File: src/rtl/fifo_write_arbiter_if.sv
// Handshake bundle between producers, the write arbiter and the async FIFO write side.
// master = producer/FIFO environment, slave = the arbiter.
interface fifo_write_arbiter_if #(
  parameter int NUM_REQ    = 4,
  parameter int DATA_WIDTH = 8
);
  localparam int ID_W = $clog2(NUM_REQ);

  logic [NUM_REQ-1:0]            req_valid;
  logic [NUM_REQ*DATA_WIDTH-1:0] req_data;
  logic [NUM_REQ-1:0]            req_ready;
  logic                          wfull;
  logic                          winc;
  logic [DATA_WIDTH-1:0]         wdata;
  logic [ID_W-1:0]               grant_id;
  logic                          busy;

  modport master (
    output req_valid, req_data, wfull,
    input  req_ready, winc, wdata, grant_id, busy
  );

  modport slave (
    input  req_valid, req_data, wfull,
    output req_ready, winc, wdata, grant_id, busy
  );
endinterface

File: src/rtl/fifo_write_arbiter.sv
// Round-robin arbiter sharing the async FIFO write port among NUM_REQ requesters.
// Define FIFO_ARB_BURST_EN to let a grant hold the port for up to MAX_BURST beats.
//
// Handshake: a word moves from requester i when req_valid[i] && req_ready[i] at a rising wclk
// edge; req_ready only rises for the granted requester in XFER with the FIFO not full, and a
// requester must hold its word stable until accepted. winc/wdata are combinational from that.
module fifo_write_arbiter #(
  parameter int NUM_REQ    = 4,
  parameter int DATA_WIDTH = 8,
  parameter int MAX_BURST  = 4
) (
  input  logic                 wclk,
  input  logic                 wrst_n,
  fifo_write_arbiter_if.slave  bus
);

  localparam int ID_W  = $clog2(NUM_REQ);
  localparam int CNT_W = $clog2(MAX_BURST + 1);
`ifdef FIFO_ARB_BURST_EN
  localparam int BURST_LIMIT = MAX_BURST;
`else
  localparam int BURST_LIMIT = 1;
`endif
  localparam logic [CNT_W-1:0] LIMIT   = CNT_W'(BURST_LIMIT);
  localparam logic [ID_W-1:0]  LAST_ID = ID_W'(NUM_REQ - 1);

  typedef enum logic {IDLE = 1'b0, XFER = 1'b1} state_e;

  state_e           state_q, state_d;
  logic [ID_W-1:0]  grant_id_q, grant_id_d;
  logic [ID_W-1:0]  rr_ptr_q, rr_ptr_d;
  logic [CNT_W-1:0] beat_cnt_q, beat_cnt_d;

  logic             pick_found;
  logic [ID_W-1:0]  pick_idx;
  logic [ID_W-1:0]  next_ptr;
  logic [CNT_W-1:0] beat_inc;
  logic             xfer;

  // Scan downward so the candidate closest to rr_ptr is the last one written and wins.
  always_comb begin
    int cand;
    pick_found = 1'b0;
    pick_idx   = '0;
    cand       = 0;
    for (int k = NUM_REQ - 1; k >= 0; k--) begin
      cand = int'(rr_ptr_q) + k;
      if (cand >= NUM_REQ) cand = cand - NUM_REQ;
      if (bus.req_valid[cand]) begin
        pick_found = 1'b1;
        pick_idx   = ID_W'(cand);
      end
    end
  end

  always_comb begin
    bus.req_ready = '0;
    if (state_q == XFER && !bus.wfull) bus.req_ready[grant_id_q] = 1'b1;
  end

  assign xfer      = |(bus.req_valid & bus.req_ready);
  assign bus.winc  = xfer;
  assign bus.wdata = bus.req_data[grant_id_q*DATA_WIDTH +: DATA_WIDTH];
  // busy doubles as the externally visible FSM state.
  assign bus.busy     = (state_q == XFER);
  assign bus.grant_id = grant_id_q;

  assign next_ptr = (grant_id_q == LAST_ID) ? '0 : grant_id_q + 1'b1;
  assign beat_inc = beat_cnt_q + 1'b1;

  always_comb begin
    state_d    = state_q;
    grant_id_d = grant_id_q;
    rr_ptr_d   = rr_ptr_q;
    beat_cnt_d = beat_cnt_q;
    case (state_q)
      IDLE: begin
        if (pick_found) begin
          grant_id_d = pick_idx;
          beat_cnt_d = '0;
          state_d    = XFER;
        end
      end
      XFER: begin
        // A dropped valid ends the grant even while the FIFO is stalling it.
        if (!bus.req_valid[grant_id_q]) begin
          state_d  = IDLE;
          rr_ptr_d = next_ptr;
        end else if (xfer) begin
          beat_cnt_d = beat_inc;
          if (beat_inc == LIMIT) begin
            state_d  = IDLE;
            rr_ptr_d = next_ptr;
          end
        end
      end
      default: state_d = IDLE;
    endcase
  end

  always_ff @(posedge wclk or negedge wrst_n) begin
    if (!wrst_n) begin
      state_q    <= IDLE;
      grant_id_q <= '0;
      rr_ptr_q   <= '0;
      beat_cnt_q <= '0;
    end else begin
      state_q    <= state_d;
      grant_id_q <= grant_id_d;
      rr_ptr_q   <= rr_ptr_d;
      beat_cnt_q <= beat_cnt_d;
    end
  end

endmodule

File: src/flat_wrapper.sv
// flat-port wrapper written by rule: the top's interface ports become plain ports
module fifo_write_arbiter_flat 
#(
  parameter int NUM_REQ    = 4,
  parameter int DATA_WIDTH = 8,
  parameter int MAX_BURST  = 4
)
  (wclk, wrst_n, bus_req_valid, bus_req_data, bus_wfull, bus_req_ready, bus_winc, bus_wdata, bus_grant_id, bus_busy);
  fifo_write_arbiter_if #(.NUM_REQ(NUM_REQ), .DATA_WIDTH(DATA_WIDTH)) bus_i ();
  input  logic wclk;
  input  logic wrst_n;
  input wire logic [$bits(bus_i.req_valid)-1:0] bus_req_valid;
  input wire logic [$bits(bus_i.req_data)-1:0] bus_req_data;
  input wire logic [$bits(bus_i.wfull)-1:0] bus_wfull;
  output wire logic [$bits(bus_i.req_ready)-1:0] bus_req_ready;
  output wire logic [$bits(bus_i.winc)-1:0] bus_winc;
  output wire logic [$bits(bus_i.wdata)-1:0] bus_wdata;
  output wire logic [$bits(bus_i.grant_id)-1:0] bus_grant_id;
  output wire logic [$bits(bus_i.busy)-1:0] bus_busy;
  assign bus_i.req_valid = bus_req_valid;
  assign bus_i.req_data = bus_req_data;
  assign bus_i.wfull = bus_wfull;
  assign bus_req_ready = bus_i.req_ready;
  assign bus_winc = bus_i.winc;
  assign bus_wdata = bus_i.wdata;
  assign bus_grant_id = bus_i.grant_id;
  assign bus_busy = bus_i.busy;
  fifo_write_arbiter #(.NUM_REQ(NUM_REQ), .DATA_WIDTH(DATA_WIDTH), .MAX_BURST(MAX_BURST)) u_core (.wclk(wclk), .wrst_n(wrst_n), .bus(bus_i));
endmodule
File: config.mk
export PLATFORM = asap7
export DESIGN_NAME = fifo_write_arbiter_flat
export DESIGN_NICKNAME = d
export VERILOG_FILES = /design/src/rtl/fifo_write_arbiter_if.sv /design/src/rtl/fifo_write_arbiter.sv /design/src/flat_wrapper.sv
export SDC_FILE = /design/constraint.sdc
export NUM_CORES = 1
export LEC_CHECK = 0
export BUFFER_PORTS_ARGS = -buffer_cell BUFx2_ASAP7_75t_R
export CORE_MARGIN = 1
export CORE_UTILIZATION = 42
export CORNER = TC
export CTS_CLUSTER_DIAMETER = 8
export DETAILED_ROUTE_END_ITERATION = 12
export HOLD_SLACK_MARGIN = 8.0
export PLACE_DENSITY_LB_ADDON = 0.1
export SYNTH_ARGS = -nofsm -noshare
export SYNTH_HDL_FRONTEND = slang
export SYNTH_SLANG_ARGS = --single-unit
File: constraint.sdc
# times in ps, capacitances in fF
create_clock -name wclk -period 235 [get_ports wclk]
set_clock_uncertainty 5 [all_clocks]
set_input_delay 35.25 -clock wclk [delete_from_list [all_inputs] [get_ports wclk]]
set_output_delay 35.25 -clock wclk [all_outputs]
set_load 1 [all_outputs]
Yosys cells after proc, flatten, opt, wreduce, memory -nomap -nowiden
Cells that the tools add are included.
Cells by class
  $add $sub $neg: 9
  magnitude comparators: 10
  equality and inequality tests: 7
  shift operators: 1
  mux-type cells: 42
  bitwise gates (word level): 2
  reductions and logical operators: 7
Operators by type and width (count)
  less-than comparator 32 x 4 -> 1 bit, second input constant: 4
  two-way mux 32 bit: 4
  >= comparator 32 x 4 -> 1 bit, second input constant: 3
  subtractor 32 x 4 -> 32 bit, second input constant: 3
  indexed part select 32 x 6 -> 8 bit: 1
  two-way mux 1 bit: 18
  two-way mux 2 bit: 8
  binary-select mux 1 bit (select 2 bit): 5
  two-way mux 3 bit: 3
  inequality test 2 bit, second input constant: 4
  adder 2 x 2 -> 3 bit, second input constant: 2
  case mux 3 bit (2 select lines): 1
  AND reduction 3 bit: 2
  bitwise AND 4 bit: 1
  two-way mux 4 bit: 1
  OR reduction 4 bit: 1
  subtractor 2 x 3 -> 4 bit, second input constant: 1
  adder 2 x 1 -> 3 bit, second input constant: 1
  adder 3 x 1 -> 3 bit, second input constant: 1
  equality test 3 x 1 -> 1 bit, second input constant: 1
  >= comparator 2 x 3 -> 1 bit, second input constant: 1
  less-than comparator 2 x 3 -> 1 bit, second input constant: 1
  adder 2 x 1 -> 2 bit, second input constant: 1
  demux 1 bit (select 2 bit): 1
  8 further kinds: 9
Word-level totals
  bits in registers: 8
  input port bits: 39
  output and inout bits: 16
  logic and storage cells: 82

Logic depth before layout (Yosys ltp)
Gate-level depths: netlist (run 1).
  depth after elaboration: 12
  depth in mapped cells: 6
  gate-level depth less buffers: 5

Least setup slack after synthesis (run 1)
Ideal clock, no wire load.
  path type: register to register
  start: register u_core.grant_id_q[0], in the netlist u_core.bus.grant_id[0]
  end: register u_core.beat_cnt_q[2]
  setup time: 18.8 ps
  data arrival time: 235.3 ps
  required time: 211.2 ps
  slack: -24.1 ps
  stages on the path, launching flop included: 6
  buffers on the path: 0
  period minus slack after synthesis: 259.1 ps
  path through: DFFASRHQNx1 INVx1 OA211x2 OR5x1 XOR2x2 AND2x2
On the way
  word-level cells in the longest chain between the ends: 9
  elaborated cells between the ends (all ways): 13
  those cells by class: order compare (2); eq/ne (2); mux (5); bitwise (1); reduce/logical (3)
RTL lines
  start: declaration: line fifo_write_arbiter.sv:30  | logic [ID_W-1:0] grant_id_q, grant_id_d;
  start signal: assignment: line fifo_write_arbiter.sv:109  | grant_id_q <= grant_id_d;
  less-than comparator 2 x 3 -> 1 bit (not written as such) / >= comparator 2 x 1 -> 1 bit (equally long branches): line fifo_write_arbiter.sv:58  | if (state_q == XFER && !bus.wfull) bus.req_ready[grant_id_q] = 1'b1;
  logical AND 1 bit (not written as such): line fifo_write_arbiter.sv:58
  two-way mux 1 bit (not written as such): line fifo_write_arbiter.sv:58
  demux 1 bit (select 2 bit): line fifo_write_arbiter.sv:58
  two-way mux 4 bit: line fifo_write_arbiter.sv:58
  bitwise AND 4 bit: line fifo_write_arbiter.sv:61  | assign xfer = |(bus.req_valid & bus.req_ready);
  OR reduction 4 bit: line fifo_write_arbiter.sv:61
  inequality test 2 bit (no line)
  AND reduction 3 bit (no line) *
  end signal: assignment: line fifo_write_arbiter.sv:111  | beat_cnt_q <= beat_cnt_d;
  end: declaration: line fifo_write_arbiter.sv:32  | logic [CNT_W-1:0] beat_cnt_q, beat_cnt_d;
Mark *: on every way between the ends. The rest lies on a longest branch, timed or not. The select of a mux whose other input is x is not followed.
A chain may end at the register's enable or synchronous reset.

Worst setup path in the final report (run 1)
  start: register u_core.grant_id_q[1], in the netlist u_core.bus.grant_id[1]
  end: output bus_wdata[5]
On the way
  word-level cells in the longest chain between the ends: 1
RTL lines
  indexed part select 32 x 6 -> 8 bit: line fifo_write_arbiter.sv:63  | assign bus.wdata = bus.req_data[grant_id_q*DATA_WIDTH +: DATA_WIDTH];
  end: declaration: line flat_wrapper.sv:17  | output wire logic [$bits(bus_i.wdata)-1:0] bus_wdata;
No other way between the ends.

==> results.md, run 1 <==
* Die ar. at 58.8 µm²
* R2R setup slack at -37 ps
* Setup crit start: u_core.bus.grant_id[1]$_DFFE_PN0P_
* Biggest area consumer among synthesized cells: DFFASRHQNx1
* Via density at 5.82
* PD cells at 27900 nW/µm²
* Clock sinks at 8
* Worst slew pin tran at 50.5 ps
* Die H at 7.67 µm
* Peak VDD IR at 0.0145 V
* ANT nets after route at 0
* Sequential fraction of the synthesis area at 22.5%
* RR Endpoint: u_core.rr_ptr_q[1]$_DFFE_PN0P_
* Worst slack at placement at -20.5 ps
* Fin crit period at 282 ps
* Share of layout cells above drive strength 1 at 64.5%
* Worst Path Required at 195 ps
* Share of the synthesized area in the top cell type at 22.5%
* First-pass iteration count of the detailed router at 2
* Cell variety after synth at 26
* Final wirelength at 382 µm
* Count leader, synth: AO21x1
* Hold WC Path Type: input pin to asynchronous set/reset pin
* CP arrival at 242 ps
* CTS Root Cell: BUFx2
* FF+latch count, synth at 8
* Worst skew pair latency at 38 ps
* Synth cell count leaders: AO21x1 (22), AND2x2 (19), INVx1 (13), OR2x2 (10), OA21x2 (9)
* RSZ-0062 raised after global routing: yes
* Ys flop type: DFFASRHQNx1
* Iter 0 DRT Violations at 15
* FF+latch area at 3.03 µm²
* Non-Filler Instances at 257
* Antenna cells at 0
* First-pass GRT wire length at 613 µm
* Crit. End Element: output pin
* Area delta synth->final at 70.7%
* Failing checks: negative setup slack
* Outcome: finished with violations
* Main area contributors after synthesis: DFFASRHQNx1 (22%), AO21x1 (14%), AND2x2 (12%)
* DP Cell Count at 239
* DP HPWL at 290 µm
* Fmax at 3.54 GHz
* Largest net degree at the start of global routing at 14
* Slew Limit Headroom at 84.2%
* DR vias at 1495
* Initial Util at 44.5%
* H-tree depth at 1
* IO Pins at 55
* Max Cap Violations at 0
* Synth Area per Inst at 0.109 µm²
* Die W at 7.67 µm
* Clk buf depth at 2
* Syn. warnings at 1
* Overall routing resource usage at 8.02%
* Final Hold Viols at 0
* Worst setup margin at -47.3 ps
* Area of the multi-input gates at 9.70 µm²
* Final Wtd Congestion at 0.472
* Synth Instances at 124
* Fillers at 183
* Total chip power at 0.641 mW
* DR WL/cell at 1.49 µm
* Final period utilization at 120%
* Total CTS buffers at 3
* Std-Cell Rows at 20
* Number of global-route vias before repair at 1511
* Final TNS setup at -692 ps
* Core ar. at 30.3 µm²
* Worst R2R Start: u_core.bus.grant_id[1]$_DFFE_PN0P_
* CP Max Fanout at 6
* Post-synth ARST share at 100%
* Startpoint types: register
* Critical path class: register to output pin
* Pleak at 19.9 nW
* Worst Reg-to-Reg Cells at 8
* Total congestion overflow at 0
* # setup viols final at 19
* IO buf count at 54
* Final Max Tran Viols at 0
* CTS tree: done
* Post-Syn Area at 13.5 µm²
* Clk slew on worst S/H paths at 17 ps
* DRC violation count after routing at 0
* Nets@finish at 258
stage by stage:
stage / area (µm²) / hold slack [ps] / utilization (%)
detailed placement: 20.2 / 31.6 / 66.6
global route: 23.0 / 18.4 / 75.9
finish: 23.0 / 18.8 / 75.9
global placement: 20.2 / 31.0 / 66.6
floorplan: 13.8 / 9.09 / -
CTS: 22.1 / 18.7 / 73.0
layout make-up:
class                   instances  share of cell area [%]
flip-flops and latches          8                    13.2
well taps                      40                    5.07
inverters                      13                    2.66
repair buffers                 89                    34.5
clock buffers                   3                   0.950
multi-input cells              96                    42.1
tie cells                       8                    1.52
cells in the final DEF, fill, tap and decap left out:
cell	instances
BUFx2	46
BUFx3	32
AO21x1	22
AND2x2	16
BUFx6f	13
INVx1	12
OR2x2	10
OA21x2	9
DFFASRHQNx1	8
TIEHIx1	8
AND3x1	6
NOR2x1	5
NAND2x1	5
AND2x4	3
OR3x1	3
OA211x2	3
AND4x1	2
INVx4	1
NOR3x2	1
OR4x1	1
OR5x1	1
XOR2x2	1
NOR2x2	1
AOI221x1	1
AO221x1	1
AO32x1	1
OAI21x1	1
OA22x2	1
OA31x2	1
XNOR2x2	1
BUFx4f	1
worst max-delay path by stage:
| stage | endpoint | slack, ps | cells after the start |
|---|---|---|---|
| 2_1_floorplan | u_core.beat_cnt_q[2]$_DFFE_PN0P_ | -22 | 5 |
| 3_3_place_gp | u_core.beat_cnt_q[2]$_DFFE_PN0P_ | -17 | 6 |
| 3_5_place_dp | u_core.beat_cnt_q[2]$_DFFE_PN0P_ | -20 | 6 |
| 4_1_cts | bus_wdata[0] | -46 | 7 |
| 5_1_grt | bus_wdata[3] | -54 | 7 |
| 6_report | bus_wdata[5] | -47 | 6 |
critical path, stage by stage (launching register included):
cell and delay (ps):
DFFASRHQNx1 70, BUFx3 33, BUFx6f 21, AND2x4 17, AO21x1 21, OA21x2 23
BUFx3 18
power breakdown:
part | internal [mW] | total, mW | switching [mW]
Clock | 0.0131 | 0.0271 | 0.0140
Combinational | 0.330 | 0.534 | 0.204
Sequential | 0.0616 | 0.0799 | 0.0182
sequential cells by signal (all words and copies together), names as in the netlist:
| register | cells |
|---|---|
| u_core.bus.grant_id | 2 |
| u_core.bus.busy | 1 |
| u_core.beat_cnt_q | 3 |
| u_core.rr_ptr_q | 2 |
metal layers:
| layer | share of wire (%) | up-vias | wire, µm | global-route usage (%) |
|---|---|---|---|---|
| M1 | - | 599 | - | - |
| M2 | 32 | 757 | 123 | 15.6 |
| M3 | 47 | 103 | 178 | 16.2 |
| M4 | 12 | 36 | 44 | 3.04 |
| M5 | 9.2 | 0 | 35 | 4.47 |
| M6 | 0 | 0 | 0 | 0 |
| M7 | 0 | - | 0 | 0 |
cells by family (layout without fill, tap and decap cells):
family	Yosys count	count (layout)	share of synthesized area [%]
xor gates and xnor gates	2	2	2.38
and+or+nand+nor	54	54	36.1
AOI/OAI and AO/OA	40	40	30.7
buffers and inverters	19	105	8.00
DFF	8	8	22.5
other	1	8	0.324
repair_timing:
action,CTS,global route
cloned,1,2
resized for setup,23,20
setup buffers,9,2
pin swaps,9,8
hold endpoints to repair,8,0
setup endpoints to repair,18,21
hold buffers,2,0
Note: power is estimated with default switching activity, not from simulation.
==> run 2, diff against run 1 <==
Settings changed: CORE_UTILIZATION 42 to 50, HOLD_SLACK_MARGIN 8.0 to not set.
Clock period 235 ps to 333 ps, I/O delays scaled along.
==> run 2 against run 1 <==
  * The run now ends clean
  * Register-to-register slack gained 92 ps
  * Clock power down 32%
  * Utilization rose by 0.051 points
  * First-iteration DRC count rose by 100%
  * Largest power group unchanged
  * Die area is 12% lower
  * Cell count down 13%
  * Via count decreased by 12%
  * Sequential power down 26%
  * Critical path depth stayed put
  * Setup slack improved by 71 ps
==> results.md, run 2 (synthesized netlist as in run 1, its figures left out) <==
* Commonest non-fill, non-tap cells in the layout: BUFx2 (57), AO21x1 (22), AND2x2 (19)
* Core ar. at 24.9 µm²
* Hold_buf cts at 0
* Iter 0 DRT Violations at 30
* Clk slew on worst S/H paths at 15 ps
* Via density at 5.90
* Final TNS setup at 0 ps
* Final Max Tran Viols at 0
* DR WL/cell at 1.41 µm
* Biggest register: u_core.beat_cnt_q
* Crit. End Element: output pin
* Worst R2R Start: u_core.bus.grant_id[1]$_DFFE_PN0P_
* IO buf count at 54
* CP Max Fanout at 14
* Worst setup margin at 23.3 ps
* Commonest non-fill, non-tap cell in the layout: BUFx2
* Largest net degree at the start of global routing at 20
* Antenna cells at 0
* Startpoint types: register
* Initial Util at 54.1%
* Routed M3 length at 146 µm
* Die W at 7.19 µm
* Worst skew pair latency at 37 ps
* DP HPWL at 273 µm
* Total congestion overflow at 0
* Final Wtd Congestion at 0.487
* Area delta synth->final at 40.4%
* Overall routing resource usage at 7.84%
* CP arrival at 255 ps
* First-pass iteration count of the detailed router at 2
* DP Cell Count at 219
* Critical path class: register to output pin
* Pleak at 14.2 nW
* Number of global-route vias before repair at 1318
* Area of the multi-input gates at 9.33 µm²
* FF+latch area at 3.03 µm²
* IO Pins at 55
* Worst Setup EP: bus_wdata[7]
* Hold_ws at 3.96 ps
* CTS Root Cell: BUFx2
* DRC violation count after routing at 0
* Final Hold Viols at 0
* ANT nets after route at 0
* Clk buf depth at 2
* Setup crit start: u_core.bus.grant_id[1]$_DFFE_PN0P_
* Worst slack at placement at 36.7 ps
* Final period utilization at 93.0%
* H-tree depth at 1
* Nets@finish at 228
* Std-Cell Rows at 18
* M2 wire length at 108 µm
* RR Endpoint: u_core.beat_cnt_q[2]$_DFFE_PN0P_
* Worst Reg-to-Reg Cells at 6
* M4 WL at 33 µm
* Hold WC Path Type: input pin to asynchronous set/reset pin
* Total CTS buffers at 3
* Non-Filler Instances at 223
* Die ar. at 51.7 µm²
* Worst slew pin tran at 64.1 ps
* Total chip power at 0.339 mW
* Largest register FFs at 3
* Slew Limit Headroom at 80.0%
* Fin crit period at 310 ps
* RSZ-0062 raised after global routing: no
* R2R setup slack at 54 ps
* Max Cap Violations at 0
* Share of layout cells above drive strength 1 at 57.8%
* Fillers at 158
* Clock sinks at 8
* PD cells at 17900 nW/µm²
* CTS tree: done
* Die H at 7.19 µm
* Worst Path Required at 278 ps
* Final wirelength at 315 µm
* Fmax at 3.23 GHz
* Outcome: finished clean
* # setup viols final at 0
* DR vias at 1315
* Peak VDD IR at 0.00793 V
* First-pass GRT wire length at 522 µm
## run 2: layer usage
layer	part of all wire, %	up-vias	track usage (%)
M6	0	0	0
M1	-	540	-
M4	10	38	4.02
M3	46	85	15.6
M5	8.6	0	4.02
M2	34	652	14.8
M7	0	-	0
## run 2: where the power goes
group | internal [mW] | switching [mW]
sequential | 0.0436 | 0.0160
combinational | 0.148 | 0.113
clock | 0.00919 | 0.00908
total | 0.201 | 0.138
## run 2: worst max-delay path, stage by stage (launching register included)
cell	delay, ps
DFFASRHQNx1	73
BUFx3	38
AND2x2	26
AO21x1	22
OR2x2	23
OA21x2	16
BUFx2	19
## run 2: layout make-up
type	instances	share of cell area, %
Multi-Input combinational cell	96	49.3
Timing Repair Buffer	59	23.1
Sequential cell	8	16.0
Tap cell	36	5.54
Inverter	13	3.08
Tie cell	8	1.85
Clock buffer	3	1.15
## run 2: timing repair
action                     in CTS  in global routing
setup buffers                   0                  1
setup endpoints to repair       8                  1
gates resized for setup         1                  0
pin swaps                       0                  0
## run 2: how the worst min path moves through the flow
stage                 from  depth (start not counted)                          endpoint  slack (ps)
floorplan           wrst_n                          0  u_core.beat_cnt_q[0]$_DFFE_PN0P_          24
global placement    wrst_n                          1  u_core.beat_cnt_q[2]$_DFFE_PN0P_          45
detailed placement  wrst_n                          1  u_core.beat_cnt_q[2]$_DFFE_PN0P_          46
CTS                 wrst_n                          1    u_core.rr_ptr_q[1]$_DFFE_PN0P_           4
global route        wrst_n                          1  u_core.beat_cnt_q[2]$_DFFE_PN0P_           3
finish              wrst_n                          1    u_core.rr_ptr_q[1]$_DFFE_PN0P_           4
## run 2: per-stage QoR
stage | util, % | area [µm²]
after global routing | 76.0 | 18.9
after global placement | 74.7 | 18.6
after floorplan | - | 13.8
final | 76.0 | 18.9
after detailed placement | 74.7 | 18.6
after CTS | 75.6 | 18.9
==> run 3, diff against run 2 <==
--- a/config.mk
+++ b/config.mk
@@ -14,2 +14,3 @@
 export PLACE_DENSITY_LB_ADDON = 0.1
+export SLEW_MARGIN = 25
 export SYNTH_ARGS = -nofsm -noshare
==> constraint.sdc (replaced) <==
# times in ps, capacitances in fF
create_clock -name wclk -period 333 [get_ports wclk]
set_clock_uncertainty 5 [all_clocks]
set_input_delay 16.65 -clock wclk [delete_from_list [all_inputs] [get_ports wclk]]
set_output_delay 16.65 -clock wclk [all_outputs]
set_load 1 [all_outputs]
==> run 3 against run 2 <==
  * Cell count did not move
  * Largest power group unchanged
  * Power down 0.98%
  * Critical path depth is the same
  * Sequential share of layout area about the same
  * Final area decreased by 0.15%
  * Global-route usage rose by 0.64 points
  * Critical endpoint is now bus_wdata[3]
  * Sequential power grew 7.1%
  * Sequential cell count stayed put
  * Non-clock buffer count is the same
==> results.md, run 3 (synthesized netlist as in run 1, its figures left out) <==
* Delay of the slowest cell on the worst path at 101 ps
* Crit path buf inv count at 2
* Area of the multi-input gates at 9.33 µm²
* Die H at 7.19 µm
* Iter 0 DRT Violations at 41
* Largest net degree at the start of global routing at 20
* Area delta synth->final at 40.2%
* Share of layout cells above drive strength 1 at 57.8%
* Hold WC Path Type: input pin to asynchronous set/reset pin
* H-tree depth at 1
* CTS Root Cell: BUFx2
* Fillers at 161
* Hold_ws at 1.97 ps
* Peak VDD IR at 0.00786 V
* CP cell instances: BUFx3 -> AND2x2 -> AO21x1 -> OR2x2 -> OA21x2 -> BUFx2
* Final Max Tran Viols at 0
* DP HPWL at 280 µm
* Worst skew pair latency at 37 ps
* Worst Path Required at 311 ps
* Clk buf depth at 2
* Largest register FFs at 3
* CP arrival at 292 ps
* # setup viols final at 0
* Via density at 5.91
* Total chip power at 0.336 mW
* Number of global-route vias before repair at 1376
* Final wirelength at 333 µm
* Fmax at 3.19 GHz
* DR vias at 1318
* Worst slew pin tran at 108 ps
* Initial Util at 54.1%
* Startpoint types: register
* Pleak at 14.1 nW
* Outcome: finished clean
* Final TNS setup at 0 ps
* Nets@finish at 228
* Max stage delay cell, worst path: DFFASRHQNx1
* Final Hold Viols at 0
* WP depth at 6
* CP top delay family: flip-flops
* First-pass iteration count of the detailed router at 3
* Design area at 18.9 µm²
* Biggest register: u_core.beat_cnt_q
* Crit. End Element: output pin
* Clk slew on worst S/H paths at 16 ps
* Core ar. at 24.9 µm²
* DR WL/cell at 1.49 µm
* Critical path class: register to output pin
* Postcts setup bufs at 0
* Std-Cell Rows at 18
* CTS tree: done
* CP Max Fanout at 14
* Antenna cells at 0
* Commonest non-fill, non-tap cell in the layout: BUFx2
* Final period utilization at 94.1%
* Overall routing resource usage at 8.48%
* First-pass GRT wire length at 565 µm
* Slew Limit Headroom at 66.2%
* IO Pins at 55
* Max Cap Violations at 0
* Total CTS buffers at 3
* FF+latch area at 3.03 µm²
* DRC violation count after routing at 0
* Die W at 7.19 µm
* Fin crit period at 313 ps
* Final Wtd Congestion at 0.490
* Clock sinks at 8
* IO buf count at 54
* Placed cell areas at 18.5 µm²
* ANT nets after route at 0
* Worst Reg-to-Reg Cells at 5
* Commonest non-fill, non-tap cells in the layout: BUFx2 (59), AO21x1 (22), AND2x2 (19)
* PD cells at 17800 nW/µm²
* RSZ-0062 raised after global routing: no
* Total congestion overflow at 0
* Die ar. at 51.7 µm²
run 3: cell types whose count changed in the layout (fill, tap and decap cells not counted):
cell	delta
BUFx2	+2
BUFx3	-2
run 3: what timing repair did:
action | 4_1_cts | 5_1_grt
resized for setup | 1 | 0
endpoints found under the hold margin | 8 | 0
setup endpoints to repair | 8 | 0
hold buffers | 2 | 0
run 3: power breakdown:
part | total [mW] | switching (mW) | internal (mW)
combinational | 0.254 | 0.109 | 0.144
sequential | 0.0637 | 0.0201 | 0.0436
clock | 0.0185 | 0.00925 | 0.00920
run 3: area by class of cell:
cell class	instances	share of cell area, %
Timing Repair Buffer	59	23.0
Inverter	13	3.08
Tie cell	8	1.85
Sequential cell	8	16.0
Tap cell	36	5.55
Multi-Input combinational cell	96	49.3
Clock buffer	3	1.16
run 3: metal layers:
| metal | track usage, % | part of all wire, % | routed length [µm] |
|---|---|---|---|
| M2 | 16.1 | 32 | 107 |
| M3 | 17.8 | 49 | 164 |
| M4 | 3.36 | 10 | 34 |
| M5 | 4.02 | 8.4 | 28 |
| M6 | 0 | 0 | 0 |
| M7 | 0 | 0 | 0 |
run 3: worst paths after layout:
check	slack, ps	end	start
min in group wclk	29	u_core.bus.busy$_DFF_PN0_	bus_req_valid[2]
setup / recovery	20	bus_wdata[3]	u_core.bus.grant_id[1]$_DFFE_PN0P_
max in group asynchronous	307	u_core.bus.busy$_DFF_PN0_	wrst_n
hold reg to reg	72	u_core.bus.busy$_DFF_PN0_	u_core.bus.busy$_DFF_PN0_
setup reg to reg	40	u_core.beat_cnt_q[2]$_DFFE_PN0P_	u_core.bus.grant_id[1]$_DFFE_PN0P_
hold / removal	2	u_core.bus.grant_id[1]$_DFFE_PN0P_	wrst_n
run 3: worst min-delay path, delay by kind of cell:
family | cells | cell delay [ps]
buffers and inverters | 3 | 57
run 3: stage by stage:
step	utilization, %	cells	worst slack [ps]
global placement	74.3	218	44.8
CTS	75.8	223	20.0
finish	75.8	223	19.7
global route	75.8	223	10.8
floorplan	-	131	73.9
detailed placement	74.3	218	38.9
